===== src/rtl/dadda_seq_mult_ctrl_pkg.sv =====
// Shared types and helpers for the sequential 4:2-compressor multiplier.
package dadda_seq_mult_ctrl_pkg;

    typedef enum logic [1:0] {
        ST_IDLE   = 2'd0,
        ST_REDUCE = 2'd1,
        ST_FINAL  = 2'd2,
        ST_DONE   = 2'd3
    } state_e;

    // Row counter width: enough to count WIDTH/2 reduce steps plus one.
    function automatic int unsigned cnt_width(input int unsigned width);
        return $clog2(width / 2) + 1;
    endfunction

endpackage


===== src/rtl/dadda_seq_mult_ctrl_if.sv =====
// Operand/product valid-ready bus for the sequential multiplier.
interface dadda_seq_mult_ctrl_if #(
    parameter int unsigned WIDTH = 8
);
    logic                   in_valid;
    logic                   in_ready;
    logic [WIDTH-1:0]       a;
    logic [WIDTH-1:0]       b;
    logic                   out_valid;
    logic                   out_ready;
    logic [2*WIDTH-1:0]     product;
    logic                   busy;

    modport master (
        output in_valid, a, b, out_ready,
        input  in_ready, out_valid, product, busy
    );

    modport slave (
        input  in_valid, a, b, out_ready,
        output in_ready, out_valid, product, busy
    );
endinterface


===== src/rtl/dadda_seq_mult_ctrl_comp42_row.sv =====
// One row of N chained 4:2 compressor cells, purely combinational.
module comp42_row #(
    parameter int unsigned N = 16
) (
    input  logic [N-1:0] x0,
    input  logic [N-1:0] x1,
    input  logic [N-1:0] x2,
    input  logic [N-1:0] x3,
    input  logic         cin,
    output logic [N-1:0] sum,
    output logic [N-1:0] carry,
    output logic         cout
);
    // chain[i] is the lateral carry entering cell i; it never depends on chain[i] itself.
    logic [N:0] chain;

    assign chain[0] = cin;

    for (genvar i = 0; i < N; i++) begin : g_cell
        logic s1;
        // First full adder on x0..x2, second merges x3 with the incoming lateral carry.
        assign s1          = x0[i] ^ x1[i] ^ x2[i];
        assign chain[i+1]  = (x0[i] & x1[i]) | (x0[i] & x2[i]) | (x1[i] & x2[i]);
        assign sum[i]      = s1 ^ x3[i] ^ chain[i];
        assign carry[i]    = (s1 & x3[i]) | (s1 & chain[i]) | (x3[i] & chain[i]);
    end

    assign cout = chain[N];
endmodule


===== src/rtl/dadda_seq_mult_ctrl.sv =====
// Multicycle unsigned multiplier: two partial-product rows folded per cycle, then one CPA.
module dadda_seq_mult_ctrl
    import dadda_seq_mult_ctrl_pkg::*;
#(
    parameter int unsigned WIDTH = 8
) (
    input  logic                 clk,
    input  logic                 rst_n,
    dadda_seq_mult_ctrl_if.slave bus
);
    localparam int unsigned PW    = 2 * WIDTH;
    localparam int unsigned CW    = cnt_width(WIDTH);
    localparam int unsigned STEPS = WIDTH / 2;

    state_e          state_q, state_d;
    logic [CW-1:0]   cnt_q;
    logic [PW-1:0]   a_sh_q;
    logic [WIDTH-1:0] b_sh_q;
    logic [PW-1:0]   sum_q, carry_q, product_q;
    logic            out_valid_q;

    logic            in_ready_c, accept_c;
    logic [PW-1:0]   pp0_c, pp1_c;
    logic [PW-1:0]   row_sum, row_carry;
    logic            row_cout;
    logic            unused_bits;

    // Handshake: a DONE slot frees up in the same cycle the product is taken.
    assign in_ready_c = (state_q == ST_IDLE) || ((state_q == ST_DONE) && bus.out_ready);
    assign accept_c   = bus.in_valid && in_ready_c;

    // a_sh/b_sh are pre-shifted each step so bits 0/1 of b_sh select pp_(2*cnt), pp_(2*cnt+1).
    assign pp0_c = b_sh_q[0] ? a_sh_q : '0;
    assign pp1_c = b_sh_q[1] ? PW'(a_sh_q << 1) : '0;

    comp42_row #(.N(PW)) u_row (
        .x0    (sum_q),
        .x1    (carry_q),
        .x2    (pp0_c),
        .x3    (pp1_c),
        .cin   (1'b0),
        .sum   (row_sum),
        .carry (row_carry),
        .cout  (row_cout)
    );

    // Row cout and the carry bit shifted past the top are weight >= 2^PW; product fits regardless.
    assign unused_bits = row_cout ^ row_carry[PW-1];

    // State register.
    always_ff @(posedge clk) begin
        if (!rst_n) state_q <= ST_IDLE;
        else        state_q <= state_d;
    end

    // Next-state logic.
    always_comb begin
        state_d = state_q;
        unique case (state_q)
            ST_IDLE:   if (accept_c) state_d = ST_REDUCE;
            ST_REDUCE: if (cnt_q == CW'(STEPS - 1)) state_d = ST_FINAL;
            ST_FINAL:  state_d = ST_DONE;
            ST_DONE: begin
                if (accept_c)           state_d = ST_REDUCE;
                else if (bus.out_ready) state_d = ST_IDLE;
            end
            default:   state_d = ST_IDLE;
        endcase
    end

    // Operand load, row accumulation, final add and output hold.
    always_ff @(posedge clk) begin
        if (!rst_n) begin
            cnt_q       <= '0;
            a_sh_q      <= '0;
            b_sh_q      <= '0;
            sum_q       <= '0;
            carry_q     <= '0;
            product_q   <= '0;
            out_valid_q <= 1'b0;
        end else begin
            if (accept_c) begin
                a_sh_q  <= PW'(bus.a);
                b_sh_q  <= bus.b;
                sum_q   <= '0;
                carry_q <= '0;
                cnt_q   <= '0;
            end
            unique case (state_q)
                ST_REDUCE: begin
                    sum_q   <= row_sum;
                    carry_q <= PW'(row_carry << 1);
                    a_sh_q  <= PW'(a_sh_q << 2);
                    b_sh_q  <= WIDTH'(b_sh_q >> 2);
                    cnt_q   <= cnt_q + CW'(1);
                end
                ST_FINAL: begin
                    product_q   <= sum_q + carry_q;
                    out_valid_q <= 1'b1;
                end
                ST_DONE: begin
                    if (bus.out_ready) out_valid_q <= 1'b0;
                end
                default: ;
            endcase
        end
    end

    assign bus.in_ready  = in_ready_c;
    assign bus.out_valid = out_valid_q;
    assign bus.product   = product_q;
    assign bus.busy      = (state_q == ST_REDUCE) || (state_q == ST_FINAL);
endmodule

===== src/flat_wrapper.sv =====
// flat-port wrapper written by rule: the top's interface ports become plain ports
module dadda_seq_mult_ctrl_flat import dadda_seq_mult_ctrl_pkg::*;
#(
    parameter int unsigned WIDTH = 8
)
  (clk, rst_n, bus_in_valid, bus_a, bus_b, bus_out_ready, bus_in_ready, bus_out_valid, bus_product, bus_busy);
  dadda_seq_mult_ctrl_if #(.WIDTH(WIDTH)) bus_i ();
  input  logic clk;
  input  logic rst_n;
  input wire logic [$bits(bus_i.in_valid)-1:0] bus_in_valid;
  input wire logic [$bits(bus_i.a)-1:0] bus_a;
  input wire logic [$bits(bus_i.b)-1:0] bus_b;
  input wire logic [$bits(bus_i.out_ready)-1:0] bus_out_ready;
  output wire logic [$bits(bus_i.in_ready)-1:0] bus_in_ready;
  output wire logic [$bits(bus_i.out_valid)-1:0] bus_out_valid;
  output wire logic [$bits(bus_i.product)-1:0] bus_product;
  output wire logic [$bits(bus_i.busy)-1:0] bus_busy;
  assign bus_i.in_valid = bus_in_valid;
  assign bus_i.a = bus_a;
  assign bus_i.b = bus_b;
  assign bus_i.out_ready = bus_out_ready;
  assign bus_in_ready = bus_i.in_ready;
  assign bus_out_valid = bus_i.out_valid;
  assign bus_product = bus_i.product;
  assign bus_busy = bus_i.busy;
  dadda_seq_mult_ctrl #(.WIDTH(WIDTH)) u_core (.clk(clk), .rst_n(rst_n), .bus(bus_i));
endmodule

===== config.mk =====
export PLATFORM = ihp-sg13g2
export DESIGN_NAME = dadda_seq_mult_ctrl_flat
export DESIGN_NICKNAME = d
export VERILOG_FILES = /design/src/rtl/dadda_seq_mult_ctrl_pkg.sv /design/src/rtl/dadda_seq_mult_ctrl_if.sv /design/src/rtl/dadda_seq_mult_ctrl_comp42_row.sv /design/src/rtl/dadda_seq_mult_ctrl.sv /design/src/flat_wrapper.sv
export SDC_FILE = /design/constraint.sdc
export NUM_CORES = 1
export LEC_CHECK = 0
export BUFFER_PORTS_ARGS = -buffer_cell sg13g2_buf_2
export CAP_MARGIN = 15
export CORE_ASPECT_RATIO = 1.5
export CORE_UTILIZATION = 30
export CTS_BUF_LIST = sg13g2_buf_16
export CTS_CLUSTER_DIAMETER = 200
export DETAILED_ROUTE_END_ITERATION = 12
export MAX_ROUTING_LAYER = Metal4
export SYNTH_ARGS = -nofsm -noshare
export SYNTH_HDL_FRONTEND = slang
export SYNTH_HIERARCHICAL = 1
export SYNTH_SLANG_ARGS = --single-unit

===== constraint.sdc =====
create_clock -name clk -period 2.2 [get_ports clk]
set_clock_uncertainty 0.15 [all_clocks]
set_input_delay 0.11 -clock clk [delete_from_list [all_inputs] [get_ports clk]]
set_output_delay 0.11 -clock clk [all_outputs]
set_load 0.01 [all_outputs]

Word level (Yosys, flattened, before mapping)
Index checks and enable logic that the tools add are counted.

storage, ports and cells
  register bits after elaboration = 77
  bits of input ports = 20
  output and inout bits = 19
  logic and storage cells = 254

cells by class
  add/sub/neg operators = 2
  equal/unequal tests = 8
  mux-type cells = 19
  bitwise logic cells = 205
  reductions and logical operators = 10

operator list
  kind                   number
  $mux W16               8
  $and A1 B1 Y1          86
  $xor A1 B1 Y1          62
  $or A1 B1 Y1           56
  $add A16 B16 Y16       1
  $mux W6                2
  $mux W2                4
  $pmux W2 S4            1
  $mux W3                2
  $eq A2 B2 Y1 const B   2
  $ne A2 B1 Y1 const B   2
  $reduce_bool A2 Y1     2
  $add A3 B1 Y3 const B  1
  $eq A3 B2 Y1 const B   1
  $ne A3 B2 Y1 const B   1
  $reduce_and A3 Y1      1
  $eq A2 B1 Y1 const B   1
  $logic_and A1 B1 Y1    2
  $logic_not A2 Y1       1
  $logic_or A1 B1 Y1     2
  $ne A2 B2 Y1 const B   1
  $pmux W1 S2            1
  $reduce_and A2 Y1      1
  $reduce_or A2 Y1       1
  2 further kinds        2

Longest topological paths before layout
Gate-level depths: netlist of run 1.

  depth in word-level cells = 8
  depth in mapped cells = 10
  gate-level depth less buffers = 9

Modules after synthesis
The synthesis of run 1 kept the hierarchy.

modules (own cells, without submodules)
  module               instances  cells an instance  area each (um^2)  sequential area each (um^2)
  dadda_seq_mult_ctrl  1          516                7630.9            3772.1
  comp42_row           1          160                1683.8            0.0

Least setup slack after synthesis of run 1
OpenSTA, ideal clock, no wires.

  kind = reg-to-reg
  from = register u_core.carry_q[1]
  to = register u_core.product_q[15], in the netlist u_core/bus.product[15]
  setup time = 0.118 ns
  arrival time = 1.457 ns
  required time = 1.932 ns
  path slack = 0.475 ns
  cell stages (with the launch flop) = 11
  buffers on the path = 1
  clock period less this slack = 1.725 ns
  cell sequence = dfrbpq_1 > a22oi_1 > o21ai_1 > a21oi_2 > a221oi_1 > buf_2 > o21ai_1 > o21ai_1 > mux2_1 > o21ai_1 > inv_1

between the ends
  word-level cells in the longest chain between the ends = 1

RTL lines
  element                   RTL line                   source
  start: declaration        dadda_seq_mult_ctrl.sv:19  logic [PW-1:0] sum_q, carry_q, product_q;
  start signal: assignment  dadda_seq_mult_ctrl.sv:92  carry_q <= PW'(row_carry << 1);
  $add A16 B16 Y16          dadda_seq_mult_ctrl.sv:98  product_q <= sum_q + carry_q;
  end signal: assignment    dadda_seq_mult_ctrl.sv:98
  end: declaration          dadda_seq_mult_ctrl.sv:19

No other way between the ends.
A chain may end at the register's enable or synchronous reset.

Final worst setup path of run 1
  from = register u_core.state_q[0]
  to = register u_core.a_sh_q[1]

between the ends
  word-level cells in the longest chain between the ends = 4
  elaborated cells on any way between the ends = 7
  classes of those cells = eq/ne (2); reduce/logical (5)

RTL lines
  element                   RTL line                   source
  start: declaration        dadda_seq_mult_ctrl.sv:15  state_e state_q, state_d;
  start signal: assignment  dadda_seq_mult_ctrl.sv:53  else state_q <= state_d;
  $eq A2 B2 Y1              dadda_seq_mult_ctrl.sv:29  assign in_ready_c = (state_q == ST_IDLE) || ((state_q == ST_DONE) && bus.out_ready);
  $logic_and A1 B1 Y1       dadda_seq_mult_ctrl.sv:29
  $logic_or A1 B1 Y1        dadda_seq_mult_ctrl.sv:29
  $logic_and A1 B1 Y1       dadda_seq_mult_ctrl.sv:30  assign accept_c = bus.in_valid && in_ready_c;
  end signal: assignment    dadda_seq_mult_ctrl.sv:83  a_sh_q <= PW'(bus.a);
  end signal: assignment    dadda_seq_mult_ctrl.sv:93  a_sh_q <= PW'(a_sh_q << 2);
  end: declaration          dadda_seq_mult_ctrl.sv:17  logic [PW-1:0] a_sh_q;

Several ways; a longest one is shown, not always the timed one.

==> flow_metrics.tcl, run 1 <==
set metrics [dict create \
    clk_path_buf_depth 2 \
    clk-insertion-delay-late_ns 0.21 \
    grt_pass1_wl_microns 27800 \
    rsz0062_at_grt "no" \
    power_per_cell_area_nw_per_um2 326 \
    max_cap_violations 0 \
    peakVddDrop_mv 2.56 \
    firstDrtPassIters 4 \
    switching_share 0.160 \
    multiInputGateArea_sq_um 5110 \
    ant_nets 0 \
    area_growth_pct 22.9 \
    setup_viol 0 \
    routed_wl_microns 16900 \
    grt_pass1_vias 4585 \
    start_kind "flop" \
    drive_above_1_share 0.0702 \
    antenna_found_initial 0 \
    final_core_util 0.376 \
    cts_tree "done" \
    core_sq_um 30300 \
    cts_buffers 17 \
    htreeDepth 4 \
    num-nets-final 860 \
    cp_max_fo 8 \
    cts_num_sinks 77 \
    routedWlPerCell_microns 20.1 \
    layout_commonest_cell "a21oi_1" \
    cts-resized-gates 0 \
    seqCellArea_sq_um 3770 \
    p_int_mw 3.12 \
    die_width_microns 179 \
    hold_path.class "primary input to flop" \
    grt_usage 0.0741 \
    p_comb_frac 0.052 \
    critical_path_required_ns 2.14 \
    cp-end-kind "flop" \
    status "finished with violations" \
    place.gp.congestion 0.589 \
    portBuffers 38 \
    diodes 0 \
    yosysWarnings 5 \
    tns_ns 0 \
    drcViolationCount 0 \
    power.leakage_nw 1220 \
    fin_crit_sh 0.891 \
    die_y_microns 250 \
    via_per_inst 5.38 \
    regToRegSetupSlack_ns 0.24 \
    die-area_sq_um 44700 \
    final_area_sq_um 11400 \
    post-dp-hpwl_microns 13200 \
    max_freq_mhz 510 \
    clockPowerShare 0.424 \
    syn_area_per_cell_sq_um 13.8 \
    drv_slew 0 \
    ios 39 \
    num_vias 4522 \
    fp-row-count 56 \
    p_seq_frac 0.524 \
    min_period_ns 1.96 \
    clk_pin_slew_ns 0.02 \
    violations "max-fanout violations" \
    drv_fanout 1 \
    tap_cells 0 \
    criticalPathCategory "flop to flop" \
    timing.slew.headroom 0.884 \
    initial_core_util 0.306 \
    grt_start_max_net_pins 17 \
    p_sw_uw 595 \
    worstMarginPinSlew_ns 0.290 \
    overflow 0 \
    n_fill_cell 1991 \
    syn_inst 670 \
    final_cell_mix "a21oi_1 (113), nand2_1 (98), nor2_1 (91)" \
    cp.arrival_ns 1.90 \
    drt_iter0_drc 187 \
    placed_area_sq_um 10300 \
    hold_viol_final 0 \
    cts_root_buffer "buf_16" \
    syn_area_sq_um 9270 \
]
## final timing paths
kind,from,cells past startpoint,end
worst max-delay path,u_core/state_q[0],8,u_core/a_sh_q[1]
worst min-delay path,bus_a[6],3,u_core/a_sh_q[6]
worst max register to register,u_core/state_q[0],8,u_core/a_sh_q[1]
worst min register to register,u_core/bus.product[14],2,u_core/bus.product[14]
## power by group through the flow
stage	clock [mW]	sequential (mW)	combinational (mW)
2_1_floorplan	0	1.95	0.118
3_3_place_gp	0	1.96	0.171
3_5_place_dp	0	1.96	0.171
4_1_cts	1.61	1.95	0.192
5_1_grt	1.66	1.95	0.220
6_report	1.58	1.95	0.193
## flip-flops by register name (all words and copies together) (netlist names)
register and cells:
u_core/a_sh_q 16, u_core/bus.product 16, u_core/sum_q 16, u_core/carry_q 15, u_core/b_sh_q 8, u_core/cnt_q 3, u_core/state_q 2, u_core/bus.out_valid 1
## per-stage QoR
stage,power [mW],cells,setup slack (ns),hold slack [ns]
CTS,3.75,840,0.116,0.0000953
detailed placement,2.13,801,0.119,0.133
floorplan,2.07,754,0.475,0.0631
global placement,2.13,801,0.148,0.128
global route,3.83,841,0.114,0.0436
finish,3.72,841,0.240,0.0114
## layout make-up
| class | count | area share |
|---|---|---|
| clock buffers | 17 | 0.0677 |
| flip-flops and latches | 77 | 0.331 |
| tie cells | 86 | 0.0548 |
| inverters | 9 | 0.00430 |
| multi-input cells | 539 | 0.449 |
| repair buffers | 110 | 0.0917 |
| clock inverters | 3 | 0.00143 |
## what timing repair did
item,4_1_cts,5_1_grt
endpoints found under the hold margin,16,0
hold buffers,19,0
setup buffers,0,1
endpoints found under the setup margin,0,1
## layer usage
layer / global-route usage / vias up / routed length, microns
Metal5: - / - / 0
Metal4: 0 / 0 / 335
Metal1: - / 2539 / -
Metal2: 0.145 / 1931 / 10200
Metal3: 0.0764 / 52 / 6420
## critical path, cell delays in order (launching register included)
cell           delay [ns]
dfrbpq_1             0.25
nand2_1              0.10
a21oi_1              0.20
nand2_1              0.26
buf_1                0.21
buf_2                0.16
nand2_1              0.06
a21oi_1              0.07
dlygate4sd3_1        0.38
(Power assumes the default switching activity.)
==> inputs of run 2 (changes only) <==
- BUFFER_PORTS_ARGS: -buffer_cell sg13g2_buf_2 -> not set
- DONT_BUFFER_PORTS: not set -> 1
- clock period: 2.2 -> 2.4 ns (I/O delays scaled with it)
==> run 2 against run 1 <==
The run still ends with max-fanout violations unresolved. Register-to-register slack better by 0.12 ns. Sequential share of layout area up 1.1 points. Combinational power down 14%. Critical endpoint is now u_core/bus.product[15]. Via count about the same. Global-route usage about the same. Power down 8.3%. Clock power down 8%. Final cell count down 4.8%. Core utilization down 1.2 points. Routed wire length up 0.47%.
==> flow_metrics.tcl, run 2 (synthesis results as in run 1) <==
set metrics [dict create \
    antenna_found_initial 0 \
    ff2ff_path_depth 9 \
    die_y_microns 250 \
    grt_pass1_vias 4408 \
    place_inst 760 \
    dr_wl_metal4_microns 461 \
    power.leakage_nw 1240 \
    max_cap_violations 0 \
    wl_metal3_microns 6600 \
    whs_endpoint "u_core/b_sh_q[6]" \
    overflow 0 \
    setup_viol 0 \
    cp_max_fo 7 \
    criticalPathCategory "flop to flop" \
    initial_core_util 0.306 \
    violations "max-fanout violations" \
    max_freq_mhz 491 \
    cp.arrival_ns 1.99 \
    start_kind "flop" \
    hold_depth 3 \
    rsz0062_at_grt "no" \
    num_vias 4524 \
    critical_path_required_ns 2.35 \
    fin_crit_sh 0.848 \
    drt_iter0_drc 157 \
    num-nets-final 820 \
    postCtsSetupRepairBufs 0 \
    portBuffers 0 \
    final_core_util 0.365 \
    place_ws_ns 0.319 \
    area_growth_pct 19.1 \
    timing.slew.headroom 0.838 \
    clk_path_buf_depth 2 \
    setup_slack_ns 0.364 \
    hold_path.class "primary input to flop" \
    ant_nets 0 \
    min_period_ns 2.04 \
    power_per_cell_area_nw_per_um2 309 \
    fp-row-count 56 \
    core_sq_um 30300 \
    final_area_sq_um 11000 \
    worstMarginPinSlew_ns 0.405 \
    place.gp.congestion 0.607 \
    cts_tree "done" \
    hold_viol_final 0 \
    ios 39 \
    n_fill_cell 1986 \
    drv_fanout 1 \
    routed_wl_microns 17000 \
    routedWlPerCell_microns 21.2 \
    status "finished with violations" \
    via_per_inst 5.65 \
    total_power_mw 3.41 \
    diodes 0 \
    hold_slack_ns 0.0895 \
    grt_usage 0.0741 \
    cts_root_buffer "buf_16" \
    cts-resized-gates 0 \
    htreeDepth 4 \
    drcViolationCount 0 \
    die_width_microns 179 \
    tap_cells 0 \
    r2r_end "u_core/bus.product[15]" \
    wl_metal2_microns 9940 \
    die-area_sq_um 44700 \
    drv_slew 0 \
    instances_no_fill 801 \
    grt_start_max_net_pins 17 \
    final_cell_mix "a21oi_1 (113), nand2_1 (98), nor2_1 (91)" \
    regToRegSetupSlack_ns 0.36 \
    cp-end-kind "flop" \
    regToRegStartpoint "u_core/carry_q[1]" \
    cts_buffers 17 \
    placed_area_sq_um 9920 \
    clk-insertion-delay-late_ns 0.21 \
    tns_ns 0 \
    peakVddDrop_mv 3.43 \
    cts_num_sinks 77 \
    post-dp-hpwl_microns 13100 \
    clk_pin_slew_ns 0.02 \
    grt_pass1_wl_microns 27500 \
    firstDrtPassIters 4 \
    drive_above_1_share 0.0250 \
    min_from "bus_in_valid" \
    layout_commonest_cell "a21oi_1" \
]
[run 2: cell types whose count changed in the layout (fill, tap and decap cells not counted)]
cell / delta
buf_1: -2
buf_2: -39
dlygate4sd3_1: +1
[run 2: how the worst max path moves through the flow]
stage,from,end,cells past startpoint
after detailed placement,u_core/carry_q[1],u_core/bus.product[15],9
after CTS,u_core/carry_q[1],u_core/bus.product[15],9
after global routing,u_core/carry_q[1],u_core/bus.product[15],9
after global placement,u_core/carry_q[1],u_core/bus.product[15],9
after floorplan,u_core/carry_q[1],u_core/bus.product[15],10
final,u_core/carry_q[1],u_core/bus.product[15],9
[run 2: area by class of cell]
class                   count  area [sq um]  area share
multi-input cells         539          5110       0.463
flip-flops and latches     77          3770       0.342
clock buffers              17           771      0.0699
repair buffers             70           693      0.0628
tie cells                  86           624      0.0565
inverters                   9          49.0     0.00444
clock inverters             3          16.3     0.00148
[run 2: power by group]
group	total [mW]	internal, mW	switching, mW
combinational	0.166	0.0580	0.108
sequential	1.78	1.77	0.0149
clock	1.46	1.02	0.431
total	3.41	2.85	0.554
[run 2: worst max-delay path, stage by stage (launching register included)]
cell	delay [ns]
dfrbpq_1	0.26
a22oi_1	0.13
o21ai_1	0.23
a21oi_2	0.11
a221oi_1	0.31
o21ai_1	0.23
o21ai_1	0.20
mux2_1	0.20
o21ai_1	0.08
inv_1	0.04
[run 2: what timing repair did]
item                       in CTS  in global routing
setup endpoints to repair       0                  0
hold endpoints to repair       27                  0
hold buffers                   20                  0
[run 2: per-layer routing]
metal	vias to the layer above	track usage	share of wire
Metal5	-	-	0
Metal4	0	0.00119	0.027
Metal3	81	0.0735	0.39
Metal2	1986	0.148	0.58
Metal1	2457	-	-
==> inputs of run 3 (changes only) <==
- clock period: 2.4 -> 2 ns (I/O delays scaled with it)
==> run 3 against run 2 <==
The flow still finishes with violations (max-fanout violations). Final area up 1.0%. Routed wire length shrank 0.15%. Core utilization up 0.37 points. Clock power increased by 19%. Die area stayed put. Sequential power increased by 20%. Power is 20% higher. Via count grew 1.3%. First-iteration DRC count grew 36%. Combinational power grew 23%. Critical endpoint unchanged.
==> flow_metrics.tcl, run 3 (synthesis results as in run 1) <==
set metrics [dict create \
    final_area_sq_um 11100 \
    rsz0062_at_grt "no" \
    clk-insertion-delay-late_ns 0.21 \
    htreeDepth 4 \
    initial_core_util 0.306 \
    firstDrtPassIters 4 \
    grt_start_max_net_pins 17 \
    drive_above_1_share 0.0257 \
    setup_slack_ns 0.173 \
    slowest_stage "o21ai_1" \
    placed_area_sq_um 10000 \
    peakVddDrop_mv 4.17 \
    p_comb_frac 0.050 \
    start_kind "flop" \
    place_inst 775 \
    n_fill_cell 1984 \
    post-dp-hpwl_microns 13300 \
    grt_pass1_wl_microns 27400 \
    tap_cells 0 \
    timing.slew.headroom 0.851 \
    critical_path_required_ns 1.95 \
    routed_wl_microns 17000 \
    violations "max-fanout violations" \
    die_width_microns 179 \
    cts_tree "done" \
    cp-end-kind "flop" \
    core_sq_um 30300 \
    cts_num_sinks 77 \
    area_growth_pct 20.3 \
    max_stage_delay_ns 0.21 \
    place_ws_ns 0.192 \
    ios 39 \
    switching_share 0.161 \
    total_power_mw 4.08 \
    overflow 0 \
    place.gp.congestion 0.603 \
    status "finished with violations" \
    routedWlPerCell_microns 20.8 \
    cp_max_fo 5 \
    grt_usage 0.0742 \
    drv_fanout 1 \
    clockPowerShare 0.426 \
    num_vias 4582 \
    criticalPathCategory "flop to flop" \
    hold_viol_final 0 \
    ant_nets 0 \
    p_int_mw 3.42 \
    cts_root_buffer "buf_16" \
    cts_buffers 17 \
    num-nets-final 835 \
    p_sw_uw 659 \
    max_freq_mhz 547 \
    portBuffers 0 \
    min_period_ns 1.83 \
    tns_ns 0 \
    fp-row-count 56 \
    grt_pass1_vias 4442 \
    p_seq_frac 0.524 \
    setup_viol 0 \
    die_y_microns 250 \
    power.leakage_nw 1240 \
    drt_iter0_drc 214 \
    die-area_sq_um 44700 \
    drcViolationCount 0 \
    final_cell_mix "a21oi_1 (113), nand2_1 (98), nor2_1 (91)" \
    clk_pin_slew_ns 0.02 \
    clk_path_buf_depth 2 \
    hold_path.class "primary input to flop" \
    instances_no_fill 816 \
    diodes 0 \
    cp.arrival_ns 1.78 \
    via_per_inst 5.62 \
    crit_top_cell "o21ai_1" \
    worstMarginPinSlew_ns 0.374 \
    crit_chain "a22oi_1, o21ai_1, a21oi_2, a221oi_1, buf_2, o21ai_1, o21ai_1, mux2_1, o21ai_1, inv_1" \
    power_per_cell_area_nw_per_um2 366 \
    max_cap_violations 0 \
    antenna_found_initial 0 \
    drv_slew 0 \
    fin_crit_sh 0.913 \
    layout_commonest_cell "a21oi_1" \
]
run 3: cell types whose count changed in the layout (fill, tap and decap cells not counted):
cell / before / now
buf_2: 2 / 3
buf_1: 48 / 62
run 3: power groups by stage:
| stage | Combinational (mW) | Sequential (mW) | Clock (mW) |
|---|---|---|---|
| final | 0.204 | 2.14 | 1.74 |
| after CTS | 0.203 | 2.14 | 1.78 |
| after global routing | 0.232 | 2.14 | 1.85 |
| after detailed placement | 0.172 | 2.16 | 0 |
| after global placement | 0.171 | 2.16 | 0 |
| after floorplan | 0.130 | 2.15 | 0 |
run 3: worst paths after layout:
path                       endpoint  depth (start not counted)  slack, ns             start
max          u_core/bus.product[15]                         10       0.17   u_core/sum_q[2]
min                u_core/b_sh_q[6]                          4       0.06      bus_in_valid
max reg2reg  u_core/bus.product[15]                         10       0.17   u_core/sum_q[2]
min reg2reg        u_core/b_sh_q[2]                          2       0.15  u_core/b_sh_q[4]
run 3: per-stage QoR:
step,util,hold WS (ns)
detailed placement,0.331,0.0612
finish,0.368,0.0552
global placement,0.331,0.0591
global route,0.368,0.0472
CTS,0.368,0.0460
floorplan,-,0.0531
run 3: metal layers:
layer | track usage | up-vias | routed length (microns)
Metal3 | 0.0750 | 56 | 6590
Metal4 | 0 | 0 | 236
Metal2 | 0.147 | 2039 | 10200
Metal1 | - | 2487 | -
Metal5 | - | - | 0
run 3: timing repair:
action,4_1_cts,5_1_grt
setup buffers,0,0
hold endpoints to repair,27,0
setup endpoints to repair,0,0
hold buffers,20,0
resized for setup,0,0
run 3: layout make-up:
| type | count | area [sq um] | area share |
|---|---|---|---|
| Sequential cell | 77 | 3770 | 0.338 |
| Clock inverter | 3 | 16.3 | 0.00146 |
| Timing Repair Buffer | 85 | 804 | 0.0721 |
| Clock buffer | 17 | 771 | 0.0692 |
| Inverter | 9 | 49.0 | 0.00439 |
| Tie cell | 86 | 624 | 0.0560 |
| Multi-Input combinational cell | 539 | 5110 | 0.459 |
run 3: worst max-delay path: cells and delay by family, from the launching register on:
family	cells	cell delay [ns]
compound gates	7	0.99
mux	1	0.20
flops	1	0.19
buf+inv	2	0.19
